File: src/rtl/hazard_unit_pkg.sv
// Shared pipeline definitions: register-specifier width, forwarding select encodings
// and the source/destination match helpers used by the hazard logic.
package hazard_unit_pkg;

    localparam int REG_AW = 5;

    localparam logic [1:0] FWD_RF  = 2'b00;
    localparam logic [1:0] FWD_WB  = 2'b01;
    localparam logic [1:0] FWD_MEM = 2'b10;

    typedef logic [REG_AW-1:0] reg_t;

    // $0 is hardwired to zero, so it never matches a producing stage
    function automatic logic srcMatches(input reg_t src, input reg_t wr, input logic we);
        return (src != '0) && we && (src == wr);
    endfunction

    function automatic logic [1:0] fwdSelect(input reg_t src,
                                             input reg_t wrM, input logic rwM,
                                             input reg_t wrW, input logic rwW);
        if (srcMatches(src, wrM, rwM))
            return FWD_MEM;
        else if (srcMatches(src, wrW, rwW))
            return FWD_WB;
        return FWD_RF;
    endfunction

endpackage

File: src/rtl/hazard_unit_if.sv
// Bundle of pipeline-stage fields read by the hazard unit and the controls it returns.
// master = pipeline side, slave = hazard unit side.
interface hazard_unit_if;
    import hazard_unit_pkg::*;

    reg_t        RsD, RtD, RsE, RtE;
    reg_t        WriteRegE, WriteRegM, WriteRegW;
    logic        RegWriteE, RegWriteM, RegWriteW;
    logic        MemtoRegE, MemtoRegM;
    logic        BranchD, MdStartE, MdUseD;
    logic [1:0]  ForwardAE, ForwardBE;
    logic        ForwardAD, ForwardBD;
    logic        StallF, StallD, FlushE;
    logic        MdBusy;
    logic [31:0] StallCount;

    modport master (
        output RsD, RtD, RsE, RtE, WriteRegE, WriteRegM, WriteRegW,
               RegWriteE, RegWriteM, RegWriteW, MemtoRegE, MemtoRegM,
               BranchD, MdStartE, MdUseD,
        input  ForwardAE, ForwardBE, ForwardAD, ForwardBD,
               StallF, StallD, FlushE, MdBusy, StallCount
    );

    modport slave (
        input  RsD, RtD, RsE, RtE, WriteRegE, WriteRegM, WriteRegW,
               RegWriteE, RegWriteM, RegWriteW, MemtoRegE, MemtoRegM,
               BranchD, MdStartE, MdUseD,
        output ForwardAE, ForwardBE, ForwardAD, ForwardBD,
               StallF, StallD, FlushE, MdBusy, StallCount
    );

endinterface

File: src/rtl/hazard_unit_mdu_busy_tracker.sv
// Counts down the cycles an issued mul/div op keeps the HI/LO unit busy.
module mdu_busy_tracker #(
    parameter int MDU_LATENCY = 32
) (
    input  logic clk,
    input  logic reset,
    input  logic MdStartE,
    output logic MdBusy
);
    import hazard_unit_pkg::*;

    localparam int CW = $clog2(MDU_LATENCY + 1);

    logic [CW-1:0] r_cnt;

    // A start reloads unconditionally; pipeline stalls do not pause the unit
    always_ff @(posedge clk) begin
        if (reset)
            r_cnt <= '0;
        else if (MdStartE)
            r_cnt <= CW'(MDU_LATENCY);
        else if (r_cnt != '0)
            r_cnt <= r_cnt - CW'(1);
    end

    assign MdBusy = (r_cnt != '0);

endmodule

File: src/rtl/hazard_unit.sv
// Forwarding selects and stall/flush controls for the 5-stage pipeline.
// Define HAZ_PERF_EN to build the saturating stall-cycle counter behind StallCount.
module hazard_unit #(
    parameter int MDU_LATENCY = 32
) (
    input  logic          clk,
    input  logic          reset,
    hazard_unit_if.slave  hz
);
    import hazard_unit_pkg::*;

    logic w_lwStall;
    logic w_brStall;
    logic w_mdStall;
    logic w_stall;
    logic w_mdBusy;
    logic w_hitE;
    logic w_hitM;

    mdu_busy_tracker #(
        .MDU_LATENCY (MDU_LATENCY)
    ) u_mdu_busy_tracker (
        .clk      (clk),
        .reset    (reset),
        .MdStartE (hz.MdStartE),
        .MdBusy   (w_mdBusy)
    );

    assign hz.ForwardAE = fwdSelect(hz.RsE, hz.WriteRegM, hz.RegWriteM, hz.WriteRegW, hz.RegWriteW);
    assign hz.ForwardBE = fwdSelect(hz.RtE, hz.WriteRegM, hz.RegWriteM, hz.WriteRegW, hz.RegWriteW);
    assign hz.ForwardAD = srcMatches(hz.RsD, hz.WriteRegM, hz.RegWriteM);
    assign hz.ForwardBD = srcMatches(hz.RtD, hz.WriteRegM, hz.RegWriteM);

    // Load-use deliberately skips the $0 filter; a spurious one-cycle stall is harmless
    assign w_lwStall = hz.MemtoRegE && ((hz.RtE == hz.RsD) || (hz.RtE == hz.RtD));

    assign w_hitE    = srcMatches(hz.RsD, hz.WriteRegE, hz.RegWriteE) ||
                       srcMatches(hz.RtD, hz.WriteRegE, hz.RegWriteE);
    assign w_hitM    = srcMatches(hz.RsD, hz.WriteRegM, hz.MemtoRegM) ||
                       srcMatches(hz.RtD, hz.WriteRegM, hz.MemtoRegM);
    assign w_brStall = hz.BranchD && (w_hitE || w_hitM);

    assign w_mdStall = hz.MdUseD && (w_mdBusy || hz.MdStartE);
    assign w_stall   = w_lwStall || w_brStall || w_mdStall;

    assign hz.StallF = w_stall;
    assign hz.StallD = w_stall;
    assign hz.FlushE = w_stall;
    assign hz.MdBusy = w_mdBusy;

`ifdef HAZ_PERF_EN
    logic [31:0] r_stallCount;

    always_ff @(posedge clk) begin
        if (reset)
            r_stallCount <= '0;
        else if (w_stall && (r_stallCount != 32'hFFFF_FFFF))
            r_stallCount <= r_stallCount + 32'd1;
    end

    assign hz.StallCount = r_stallCount;
`else
    assign hz.StallCount = 32'h0;
`endif

endmodule

File: src/flat_wrapper.sv
// flat-port wrapper written by rule: the top's interface ports become plain ports
module hazard_unit_flat import hazard_unit_pkg::*;
#(
    parameter int MDU_LATENCY = 32
)
  (clk, reset, hz_RsD, hz_RtD, hz_RsE, hz_RtE, hz_WriteRegE, hz_WriteRegM, hz_WriteRegW, hz_RegWriteE, hz_RegWriteM, hz_RegWriteW, hz_MemtoRegE, hz_MemtoRegM, hz_BranchD, hz_MdStartE, hz_MdUseD, hz_ForwardAE, hz_ForwardBE, hz_ForwardAD, hz_ForwardBD, hz_StallF, hz_StallD, hz_FlushE, hz_MdBusy, hz_StallCount);
  hazard_unit_if hz_i ();
  input  logic clk;
  input  logic reset;
  input wire logic [$bits(hz_i.RsD)-1:0] hz_RsD;
  input wire logic [$bits(hz_i.RtD)-1:0] hz_RtD;
  input wire logic [$bits(hz_i.RsE)-1:0] hz_RsE;
  input wire logic [$bits(hz_i.RtE)-1:0] hz_RtE;
  input wire logic [$bits(hz_i.WriteRegE)-1:0] hz_WriteRegE;
  input wire logic [$bits(hz_i.WriteRegM)-1:0] hz_WriteRegM;
  input wire logic [$bits(hz_i.WriteRegW)-1:0] hz_WriteRegW;
  input wire logic [$bits(hz_i.RegWriteE)-1:0] hz_RegWriteE;
  input wire logic [$bits(hz_i.RegWriteM)-1:0] hz_RegWriteM;
  input wire logic [$bits(hz_i.RegWriteW)-1:0] hz_RegWriteW;
  input wire logic [$bits(hz_i.MemtoRegE)-1:0] hz_MemtoRegE;
  input wire logic [$bits(hz_i.MemtoRegM)-1:0] hz_MemtoRegM;
  input wire logic [$bits(hz_i.BranchD)-1:0] hz_BranchD;
  input wire logic [$bits(hz_i.MdStartE)-1:0] hz_MdStartE;
  input wire logic [$bits(hz_i.MdUseD)-1:0] hz_MdUseD;
  output wire logic [$bits(hz_i.ForwardAE)-1:0] hz_ForwardAE;
  output wire logic [$bits(hz_i.ForwardBE)-1:0] hz_ForwardBE;
  output wire logic [$bits(hz_i.ForwardAD)-1:0] hz_ForwardAD;
  output wire logic [$bits(hz_i.ForwardBD)-1:0] hz_ForwardBD;
  output wire logic [$bits(hz_i.StallF)-1:0] hz_StallF;
  output wire logic [$bits(hz_i.StallD)-1:0] hz_StallD;
  output wire logic [$bits(hz_i.FlushE)-1:0] hz_FlushE;
  output wire logic [$bits(hz_i.MdBusy)-1:0] hz_MdBusy;
  output wire logic [$bits(hz_i.StallCount)-1:0] hz_StallCount;
  assign hz_i.RsD = hz_RsD;
  assign hz_i.RtD = hz_RtD;
  assign hz_i.RsE = hz_RsE;
  assign hz_i.RtE = hz_RtE;
  assign hz_i.WriteRegE = hz_WriteRegE;
  assign hz_i.WriteRegM = hz_WriteRegM;
  assign hz_i.WriteRegW = hz_WriteRegW;
  assign hz_i.RegWriteE = hz_RegWriteE;
  assign hz_i.RegWriteM = hz_RegWriteM;
  assign hz_i.RegWriteW = hz_RegWriteW;
  assign hz_i.MemtoRegE = hz_MemtoRegE;
  assign hz_i.MemtoRegM = hz_MemtoRegM;
  assign hz_i.BranchD = hz_BranchD;
  assign hz_i.MdStartE = hz_MdStartE;
  assign hz_i.MdUseD = hz_MdUseD;
  assign hz_ForwardAE = hz_i.ForwardAE;
  assign hz_ForwardBE = hz_i.ForwardBE;
  assign hz_ForwardAD = hz_i.ForwardAD;
  assign hz_ForwardBD = hz_i.ForwardBD;
  assign hz_StallF = hz_i.StallF;
  assign hz_StallD = hz_i.StallD;
  assign hz_FlushE = hz_i.FlushE;
  assign hz_MdBusy = hz_i.MdBusy;
  assign hz_StallCount = hz_i.StallCount;
  hazard_unit #(.MDU_LATENCY(MDU_LATENCY)) u_core (.clk(clk), .reset(reset), .hz(hz_i));
endmodule
File: config.mk
export PLATFORM = ihp-sg13g2
export DESIGN_NAME = hazard_unit_flat
export DESIGN_NICKNAME = d
export VERILOG_FILES = /design/src/rtl/hazard_unit_pkg.sv /design/src/rtl/hazard_unit_if.sv /design/src/rtl/hazard_unit_mdu_busy_tracker.sv /design/src/rtl/hazard_unit.sv /design/src/flat_wrapper.sv
export SDC_FILE = /design/constraint.sdc
export NUM_CORES = 1
export LEC_CHECK = 0
export BUFFER_PORTS_ARGS = -buffer_cell sg13g2_buf_2
export CORE_ASPECT_RATIO = 0.7
export CORE_MARGIN = 22
export CORE_UTILIZATION = 30
export DETAILED_ROUTE_END_ITERATION = 7
export GPL_TIMING_DRIVEN = 0
export MAX_ROUTING_LAYER = Metal4
export PLACE_DENSITY = 0.61
export SKIP_LAST_GASP = 1
export SLEW_MARGIN = 20
export SYNTH_ARGS = -nofsm -noshare
export SYNTH_HDL_FRONTEND = slang
export SYNTH_SLANG_ARGS = --single-unit
File: constraint.sdc
create_clock -name clk -period 2.5 [get_ports clk]
set_input_delay 0.25 -clock clk [delete_from_list [all_inputs] [get_ports clk]]
set_output_delay 0.25 -clock clk [all_outputs]
set_load 0.02 [all_outputs]
==> results.ini, run 1 <==
[placement]
port_buffers=54
hpwl_mm=5.20
gp_congestion=0.685

[clocking]
cts_setup_buffers=0
htreeDepth=1
postCtsHoldBufs=0
cts_buffers=3
clock_latency_ns=0.16
root_buffer=buf_4
clkTransAtPathRegs_ns=0.03
cts_tree=built
cts-resized-gates=0
clk_path_buf_depth=2
cts_sinks=6

[die]
row_count=17
die-width_microns=138
die_y_microns=110
dieArea_sq_um=15200
initial_core_util=0.309
core_area_sq_um=6050
taps=0
io_pins=87

[worst_setup_path]
r2r-start=u_core.u_mdu_busy_tracker.r_cnt[0]
endpoint_kind=output port
arrival_ns=1.33
start_kind=flop
critPathKind=reg -> out
cp-startpoint=u_core.u_mdu_busy_tracker.r_cnt[0]
critical_path.max_stage_delay_ns=0.21
path_cells=nor2_2 > nand2b_2 > nor4_2 > inv_2 > o21ai_1 > nand4_1 > buf_1 > buf_2
crit_fanout=5
critPathRequiredTime_ns=2.25
crit_slowest_cell=dfrbpq_1
ff2ff_setup_slack_ns=1.59

[global_routing]
antenna_found_initial=0
grtUsageTotal=0.0707
grt_max_degree=6
overflow=0
grt_pass1_vias=1198
grt_pass1_wl_mm=8.45

[timing]
drv_fanout=0
fin_crit_sh=0.633
hold_viol_final=0
setup_tns_ns=0
finalClockSkew_ns=0.000557
slew_headroom=0.899
fmax_mhz=632
final.min_clock_period_ns=1.58
rsz0062_at_grt=false
tightest_slew_ns=0.253
final_max_slew_viol_count=0
setup_violations=0

[detailed_routing]
wl_per_cell_microns=23.4
ant_nets=0
wl_metal2_mm=3.04
first_pass_iters=4
finalWirelength_mm=5.71
routed-via-count=1083
drc=0
viasPerCell=4.44
wl_metal4_microns=35
wl_metal3_mm=2.63
drt_iter0_markers=67

[power]
powerDensity_nw_per_um2=150
leakage_nw=218
power_mw=0.400
ir_worst_vdd_uv=1120

[yosys]
seq_area_frac_synth=0.157
syn_inst=151
syn_area_sq_um=1870
yosys.area.top_type=xnor2_1
yosys-top-cells-area=xnor2_1 (26%), dfrbpq_1 (16%), buf_1 (13%)
syn-mean-instance-area_sq_um=12.4
ys_ff_latch=6
synth_cell_types=21
synth_top_cell_area_share=0.264
ys_warn_count=1

[layout]
nNetsFinal=291
largest_reg_flops=6
drive_above_1_share=0.254
top_regs=u_core.u_mdu_busy_tracker.r_cnt (6)
diodes=0
nFillCells=410
syn2layout_area_growth_pct=42.5
top_register=u_core.u_mdu_busy_tracker.r_cnt

[status]
outcome=complete, no violations

[hold_path]
hold_class=in -> reg
hold_start=reset

[run]
maxCapViolCount=0

-- path summary, 6_finish.rpt --
path | end | cells past startpoint
hold / removal | u_core.u_mdu_busy_tracker.r_cnt[5] | 2
setup reg to reg | u_core.u_mdu_busy_tracker.r_cnt[1] | 6
hold reg to reg | u_core.u_mdu_busy_tracker.r_cnt[0] | 1
setup / recovery | hz_StallD | 8
-- worst max-delay path: cells and delay by family (launching register included) --
kind | cells | cell delay [ns]
simple gates | 4 | 0.55
compound gates | 1 | 0.11
flops | 1 | 0.21
buf+inv | 3 | 0.30
-- power by group --
part	internal [mW]	switching, mW
Combinational	0.0824	0.101
Clock	0.0436	0.0216
Sequential	0.145	0.00622
-- layout by cell type, fill, tap and decap left out, types with 5 or more instances in the layout --
cell / Yosys / routed
and2_1: 6 / 6
buf_1: 34 / 34
buf_2: 0 / 54
dfrbpq_1: 6 / 6
nand3_1: 6 / 6
nand4_1: 5 / 5
nor2b_1: 5 / 5
nor4_1: 14 / 14
o21ai_1: 7 / 7
tiehi: 1 / 6
tielo: 1 / 32
xnor2_1: 34 / 34
xor2_1: 17 / 17
-- cells by family (layout without fill, tap and decap cells) --
group / after synthesis / in the layout / synth area share
AOI/OAI and AO/OA: 10 / 10 / 0.0485
xor gates and xnor gates: 51 / 51 / 0.396
buffers and inverters: 35 / 92 / 0.136
DFF: 6 / 6 / 0.157
other: 2 / 38 / 0.00776
and+or+nand+nor: 47 / 47 / 0.255
-- layer usage --
layer	up-vias	global-route usage	part of all wire
Metal1	631	-	-
Metal3	2	0.0837	0.46
Metal4	0	0	0.0061
Metal2	450	0.124	0.53
Metal5	-	-	0
-- synth_stat cells --
master,number
nor3_1,2
xor2_1,17
nor4_1,14
nand3_1,6
dfrbpq_1,6
or3_2,1
a21oi_1,3
nor4_2,1
buf_1,34
inv_2,1
and2_1,6
nor2_1,2
tielo,1
nor2_2,1
nand2b_2,1
o21ai_1,7
nand2_1,3
xnor2_1,34
tiehi,1
nor2b_1,5
nand4_1,5
-- through the flow --
stage	worst slack (ns)	hold WS, ns	std cells	utilization	cell area, sq um
after floorplan	1.07	0.278	187	-	2130
after global placement	1.03	0.306	241	0.434	2620
after detailed placement	0.999	0.316	241	0.434	2620
after CTS	0.872	0.241	244	0.441	2670
after global routing	0.754	0.248	244	0.441	2670
final	0.919	0.238	244	0.441	2670
-- layout make-up --
class / count / area (sq um) / area share
Sequential cell: 6 / 294 / 0.110
Clock buffer: 3 / 43.5 / 0.0163
Timing Repair Buffer: 54 / 490 / 0.184
Tie cell: 38 / 276 / 0.103
Inverter: 1 / 7.26 / 0.00272
Multi-Input combinational cell: 108 / 1310 / 0.491
Buffer: 34 / 247 / 0.0926
Power figures use the tool's default switching activity.
==> inputs of run 2 (changes only) <==
--- a/config.mk
+++ b/config.mk
@@ -12,7 +12,7 @@
 export DETAILED_ROUTE_END_ITERATION = 7
 export GPL_TIMING_DRIVEN = 0
 export MAX_ROUTING_LAYER = Metal4
-export PLACE_DENSITY = 0.61
+export PLACE_DENSITY = 0.64
 export SKIP_LAST_GASP = 1
 export SLEW_MARGIN = 20
 export SYNTH_ARGS = -nofsm -noshare
==> constraint.sdc (replaced) <==
create_clock -name clk -period 1.35 [get_ports clk]
set_input_delay 0.135 -clock clk [delete_from_list [all_inputs] [get_ports clk]]
set_output_delay 0.135 -clock clk [all_outputs]
set_load 0.02 [all_outputs]
==> results.ini, run 2 (same netlist as run 1, synthesis figures left out) <==
[hold_path]
hold_start=reset
holdPathEnd=u_core.u_mdu_busy_tracker.r_cnt[5]
hold_class=in -> reg
holdPathStages=2  ; unchanged

[worst_setup_path]
start_kind=flop
r2r_end=u_core.u_mdu_busy_tracker.r_cnt[2]
path_buf_inv=3  ; unchanged
crit_fanout=3  ; -2
r2r-start=u_core.u_mdu_busy_tracker.r_cnt[0]
arrival_ns=1.15  ; -0.18 ns
critPathRequiredTime_ns=1.22  ; -1.03 ns
crit_slowest_cell=dfrbpq_2
critical_path.max_stage_delay_ns=0.19  ; -0.02 ns
ff2ff_setup_slack_ns=0.09  ; -1.50 ns
endpoint_kind=output port
critPathKind=reg -> out
reg2regPathDepth=12  ; +6
cp_top_family=simple AND/OR/NAND/NOR gates
path_cells=nor2_2 > nand2b_2 > nor4_2 > inv_2 > o21ai_1 > nand4_1 > buf_2 > buf_8

[run]
maxCapViolCount=0  ; unchanged

[power]
pwr-share-seq=0.350  ; -0.028
power.share.clock=0.152  ; -0.011
combPwrFrac=0.498  ; +0.039
p_int_mw=0.543  ; +100%
p_sw_mw=0.259  ; +100%
ir_worst_vdd_uv=2700  ; +140%
swShare=0.323  ; about the same
power_mw=0.801  ; +100%
leakage_nw=209  ; -3.9%
powerDensity_nw_per_um2=288  ; +92%

[layout]
layout_commonest_cell=buf_2
largest_reg_flops=6  ; unchanged
final_cell_mix=buf_2 (53), buf_1 (44), xnor2_1 (34), tielo (32), xor2_1 (17)
syn2layout_area_growth_pct=48.6
drive_above_1_share=0.255  ; +0.000804
top_regs=u_core.u_mdu_busy_tracker.r_cnt (6)
top_register=u_core.u_mdu_busy_tracker.r_cnt
nNetsFinal=302  ; +3.8%
fin_util=0.460  ; +0.0189
diodes=0  ; unchanged

[die]
taps=0  ; unchanged
dieArea_sq_um=15200  ; unchanged
die_y_microns=110  ; unchanged
core_area_sq_um=6050  ; unchanged
io_pins=87  ; unchanged
initial_core_util=0.309  ; unchanged
row_count=17  ; unchanged
die-width_microns=138  ; unchanged

[detailed_routing]
drt_iter0_markers=33  ; -51%
first_pass_iters=4  ; unchanged
viasPerCell=4.30  ; -3.2%
ant_nets=0  ; unchanged
wl_per_cell_microns=23.4  ; about the same
finalWirelength_mm=5.96  ; +4.4%
routed-via-count=1096  ; +1.2%
drc=0  ; unchanged

[clocking]
root_buffer=buf_4
postCtsHoldBufs=0  ; unchanged
htreeDepth=1  ; unchanged
clkTransAtPathRegs_ns=0.03  ; about the same
clock_latency_ns=0.16  ; about the same
cts_sinks=6  ; unchanged
cts_buffers=3  ; unchanged
clk_path_buf_depth=2  ; unchanged
cts_tree=built

[timing]
fmax_mhz=780
setup_tns_ns=0  ; unchanged
finalClockSkew_ns=0.00118  ; +0.000628 ns
rsz0062_at_grt=true
hold_viol_final=0  ; unchanged
final.min_clock_period_ns=1.28
slew_headroom=0.893  ; -0.00650
tightest_slew_ns=0.269  ; +0.0163 ns
setup_violations=0  ; unchanged
drv_fanout=0  ; unchanged
final_max_slew_viol_count=0  ; unchanged
finalHoldWorstSlack_ns=0.119  ; -0.119 ns
fin_crit_sh=0.950

[global_routing]
grt_max_degree=6  ; unchanged
grt_pass1_wl_mm=8.61  ; +2.0%
grt_pass1_vias=1192  ; -0.50%
antenna_found_initial=0  ; unchanged
overflow=0  ; unchanged
grtUsageTotal=0.0721  ; +0.00147

[placement]
hpwl_mm=5.30  ; +1.8%
port_buffers=54  ; unchanged
gp_congestion=0.689  ; +0.64%

[status]
outcome=complete, no violations

[run 2: worst max-delay path by stage]
stage,from,end,slack [ns],cells past startpoint
6_report,u_core.u_mdu_busy_tracker.r_cnt[0],hz_StallF,0.07,8
4_1_cts,u_core.u_mdu_busy_tracker.r_cnt[0],hz_StallF,0.02,8
3_3_place_gp,u_core.u_mdu_busy_tracker.r_cnt[0],hz_StallD,0.09,8
2_1_floorplan,u_core.u_mdu_busy_tracker.r_cnt[0],hz_StallD,0.03,7
3_5_place_dp,u_core.u_mdu_busy_tracker.r_cnt[0],hz_StallF,0.05,8
5_1_grt,u_core.u_mdu_busy_tracker.r_cnt[0],hz_StallF,-0.04,8
[run 2: layout make-up]
class / instances / area, sq um
tie cells: 38 / 276
plain buffers: 34 / 249
inverters: 1 / 7.26
fillers: 413 / 3270
repair buffers: 65 / 599
multi-input cells: 108 / 1310
clock buffers: 3 / 43.5
flip-flops and latches: 6 / 298
[run 2: metrics by stage]
| stage | setup WS, ns | instances | area (sq um) |
|---|---|---|---|
| 2_1_floorplan | 0.0342 | 187 | 2130 |
| 3_3_place_gp | 0.0929 | 241 | 2620 |
| 3_5_place_dp | 0.0481 | 241 | 2620 |
| 4_1_cts | 0.0163 | 254 | 2740 |
| 5_1_grt | -0.0398 | 255 | 2780 |
| 6_report | 0.0676 | 255 | 2780 |
[run 2: repair_timing]
action                                  4_1_cts  5_1_grt
setup buffers                                10        2
hold endpoints to repair                      0        0
pin swaps                                     2        3
gates resized for setup                       1        4
endpoints found under the setup margin        3        6
[run 2: per-layer routing]
metal / global-route usage / wire length (microns)
Metal3: 0.0805 / 2480
Metal5: - / 0
Metal4: 0 / 10
Metal2: 0.133 / 3460
[run 2: power by group through the flow]
| stage | sequential [mW] | combinational (mW) | clock (mW) |
|---|---|---|---|
| after global placement | 0.281 | 0.331 | 0 |
| after global routing | 0.282 | 0.435 | 0.133 |
| after detailed placement | 0.282 | 0.334 | 0 |
| after floorplan | 0.279 | 0.214 | 0 |
| after CTS | 0.281 | 0.372 | 0.125 |
| final | 0.281 | 0.399 | 0.122 |
==> inputs of run 3 (changes only) <==
==> constraint.sdc (replaced) <==
create_clock -name clk -period 1.15 [get_ports clk]
set_input_delay 0.115 -clock clk [delete_from_list [all_inputs] [get_ports clk]]
set_output_delay 0.115 -clock clk [all_outputs]
set_load 0.02 [all_outputs]
==> results.ini, run 3 (same netlist as run 1, synthesis figures left out) <==
[layout]
final_cell_mix=buf_2 (53), buf_1 (43), xnor2_1 (34), tielo (32), xor2_1 (17)
layout_commonest_cell=buf_2
fin_area_sq_um=2810  ; +1.1%
diodes=0  ; unchanged
syn2layout_area_growth_pct=50.2
top_regs=u_core.u_mdu_busy_tracker.r_cnt (6)
top_register=u_core.u_mdu_busy_tracker.r_cnt
nNetsFinal=301  ; -0.33%
drive_above_1_share=0.267  ; +0.0118
largest_reg_flops=6  ; unchanged

[timing]
finalHoldWorstSlack_ns=0.0959  ; -0.0232 ns
finalClockSkew_ns=0.000505  ; -0.000680 ns
drv_fanout=0  ; unchanged
slew_headroom=0.921  ; +0.0286
final.min_clock_period_ns=1.24
hold_viol_final=0  ; unchanged
final_max_slew_viol_count=0  ; unchanged
tightest_slew_ns=0.197  ; -0.0718 ns
fin_ws_ns=-0.0896  ; -0.157 ns
rsz0062_at_grt=true
fin_crit_sh=1.08
fmax_mhz=807
setup_violations=3  ; +3

[status]
outcome=finished with violations
failed_checks=setup timing

[detailed_routing]
wl_metal3_mm=2.42  ; -2.7%
top_layer=Metal4
ant_nets=0  ; unchanged
routed-via-count=1140  ; +4.0%
viasPerCell=4.47  ; +4.0%
drt_iter0_markers=62  ; +88%
wl_metal4_microns=41  ; +310%
finalWirelength_mm=6.09  ; +2.2%
drc=0  ; unchanged
wl_metal2_mm=3.63  ; +4.8%
wl_per_cell_microns=23.9  ; +2.2%
first_pass_iters=4  ; unchanged

[global_routing]
overflow=0  ; unchanged
grt_pass1_vias=1247  ; +4.6%
grt_max_degree=6  ; unchanged
antenna_found_initial=0  ; unchanged
grt_pass1_wl_mm=9.22  ; +7.0%
grtUsageTotal=0.0776  ; +0.00544

[placement]
gp_congestion=0.680  ; -1.3%
placed_area_sq_um=2630  ; +0.14%
hpwl_mm=5.32  ; +0.41%
port_buffers=54  ; unchanged
dp_slack_ns=-0.115  ; -0.163 ns

[worst_setup_path]
crit_fanout=3  ; unchanged
endpoint_kind=output port
critPathKind=reg -> out
critPathRequiredTime_ns=1.03  ; -0.19 ns
start_kind=flop
arrival_ns=1.12  ; -0.03 ns
reg2regPathDepth=10  ; -2

[power]
ir_worst_vdd_uv=3200  ; +18%
leakage_nw=213  ; +1.9%
powerDensity_nw_per_um2=346  ; +20%

[hold_path]
hold_class=in -> reg
holdPathStages=2  ; unchanged

[die]
row_count=17  ; unchanged
initial_core_util=0.309  ; unchanged
core_area_sq_um=6050  ; unchanged
taps=0  ; unchanged
die_y_microns=110  ; unchanged
dieArea_sq_um=15200  ; unchanged
io_pins=87  ; unchanged
die-width_microns=138  ; unchanged

[clocking]
postCtsHoldBufs=0  ; unchanged
clock_latency_ns=0.16  ; about the same
clkTransAtPathRegs_ns=0.03  ; about the same
root_buffer=buf_4
cts_sinks=6  ; unchanged
cts_tree=built
clk_path_buf_depth=2  ; unchanged
cts_buffers=3  ; unchanged
htreeDepth=1  ; unchanged

[run]
maxCapViolCount=0  ; unchanged

run 3: cell types whose count changed in the layout (fill, tap and decap cells not counted):
cell and delta:
buf_8 +1, buf_1 -1, nor2b_1 -1, nor2b_2 +1, nor4_1 -1, nor4_2 +1
run 3: final timing paths:
kind | from | to | slack, ns
setup / recovery | u_core.u_mdu_busy_tracker.r_cnt[1] | hz_StallD | -0.09
hold reg to reg | u_core.u_mdu_busy_tracker.r_cnt[5] | u_core.u_mdu_busy_tracker.r_cnt[5] | 0.32
hold / removal | reset | u_core.u_mdu_busy_tracker.r_cnt[5] | 0.1
setup reg to reg | u_core.u_mdu_busy_tracker.r_cnt[1] | u_core.u_mdu_busy_tracker.r_cnt[2] | 0.04
run 3: worst max-delay path, stage by stage, from the launching register on:
cell and delay [ns]:
dfrbpq_2 0.18, nor2_2 0.07, nand2b_2 0.06, nor4_2 0.12
inv_2 0.06, o21ai_1 0.09, nand4_1 0.17, buf_2 0.13
buf_8 0.08
run 3: timing repair:
| action | in CTS | in global routing |
|---|---|---|
| endpoints found under the setup margin | 3 | 11 |
| pin swaps | 3 | 2 |
| gates resized for setup | 2 | 5 |
| setup buffers | 17 | 1 |
run 3: report_power, final:
group,switching (mW),internal [mW]
sequential,0.0119,0.317
clock,0.0521,0.105
combinational,0.250,0.237
total,0.314,0.659
run 3: routing by layer:
metal | global-route usage | vias to the layer above
Metal5 | - | -
Metal4 | 0 | 0
Metal3 | 0.0814 | 10
Metal2 | 0.150 | 476
Metal1 | - | 654
run 3: stage by stage:
stage | setup TNS, ns | total power [mW] | utilization | cells
2_1_floorplan | -0.232 | 0.581 | - | 187
3_3_place_gp | -0.276 | 0.723 | 0.434 | 241
3_5_place_dp | -0.270 | 0.725 | 0.434 | 241
4_1_cts | -0.639 | 0.962 | 0.466 | 262
5_1_grt | -0.683 | 1.04 | 0.465 | 255
6_report | -0.205 | 0.973 | 0.465 | 255
run 3: layout make-up:
type                       instances  area (sq um)
buffer                            34           250
clock buffer                       4          50.8
fill                             392          3240
inverter                           1          7.26
multi-input combinational        108          1320
sequential                         6           298
tie                               38           276
timing repair buffer              64           606
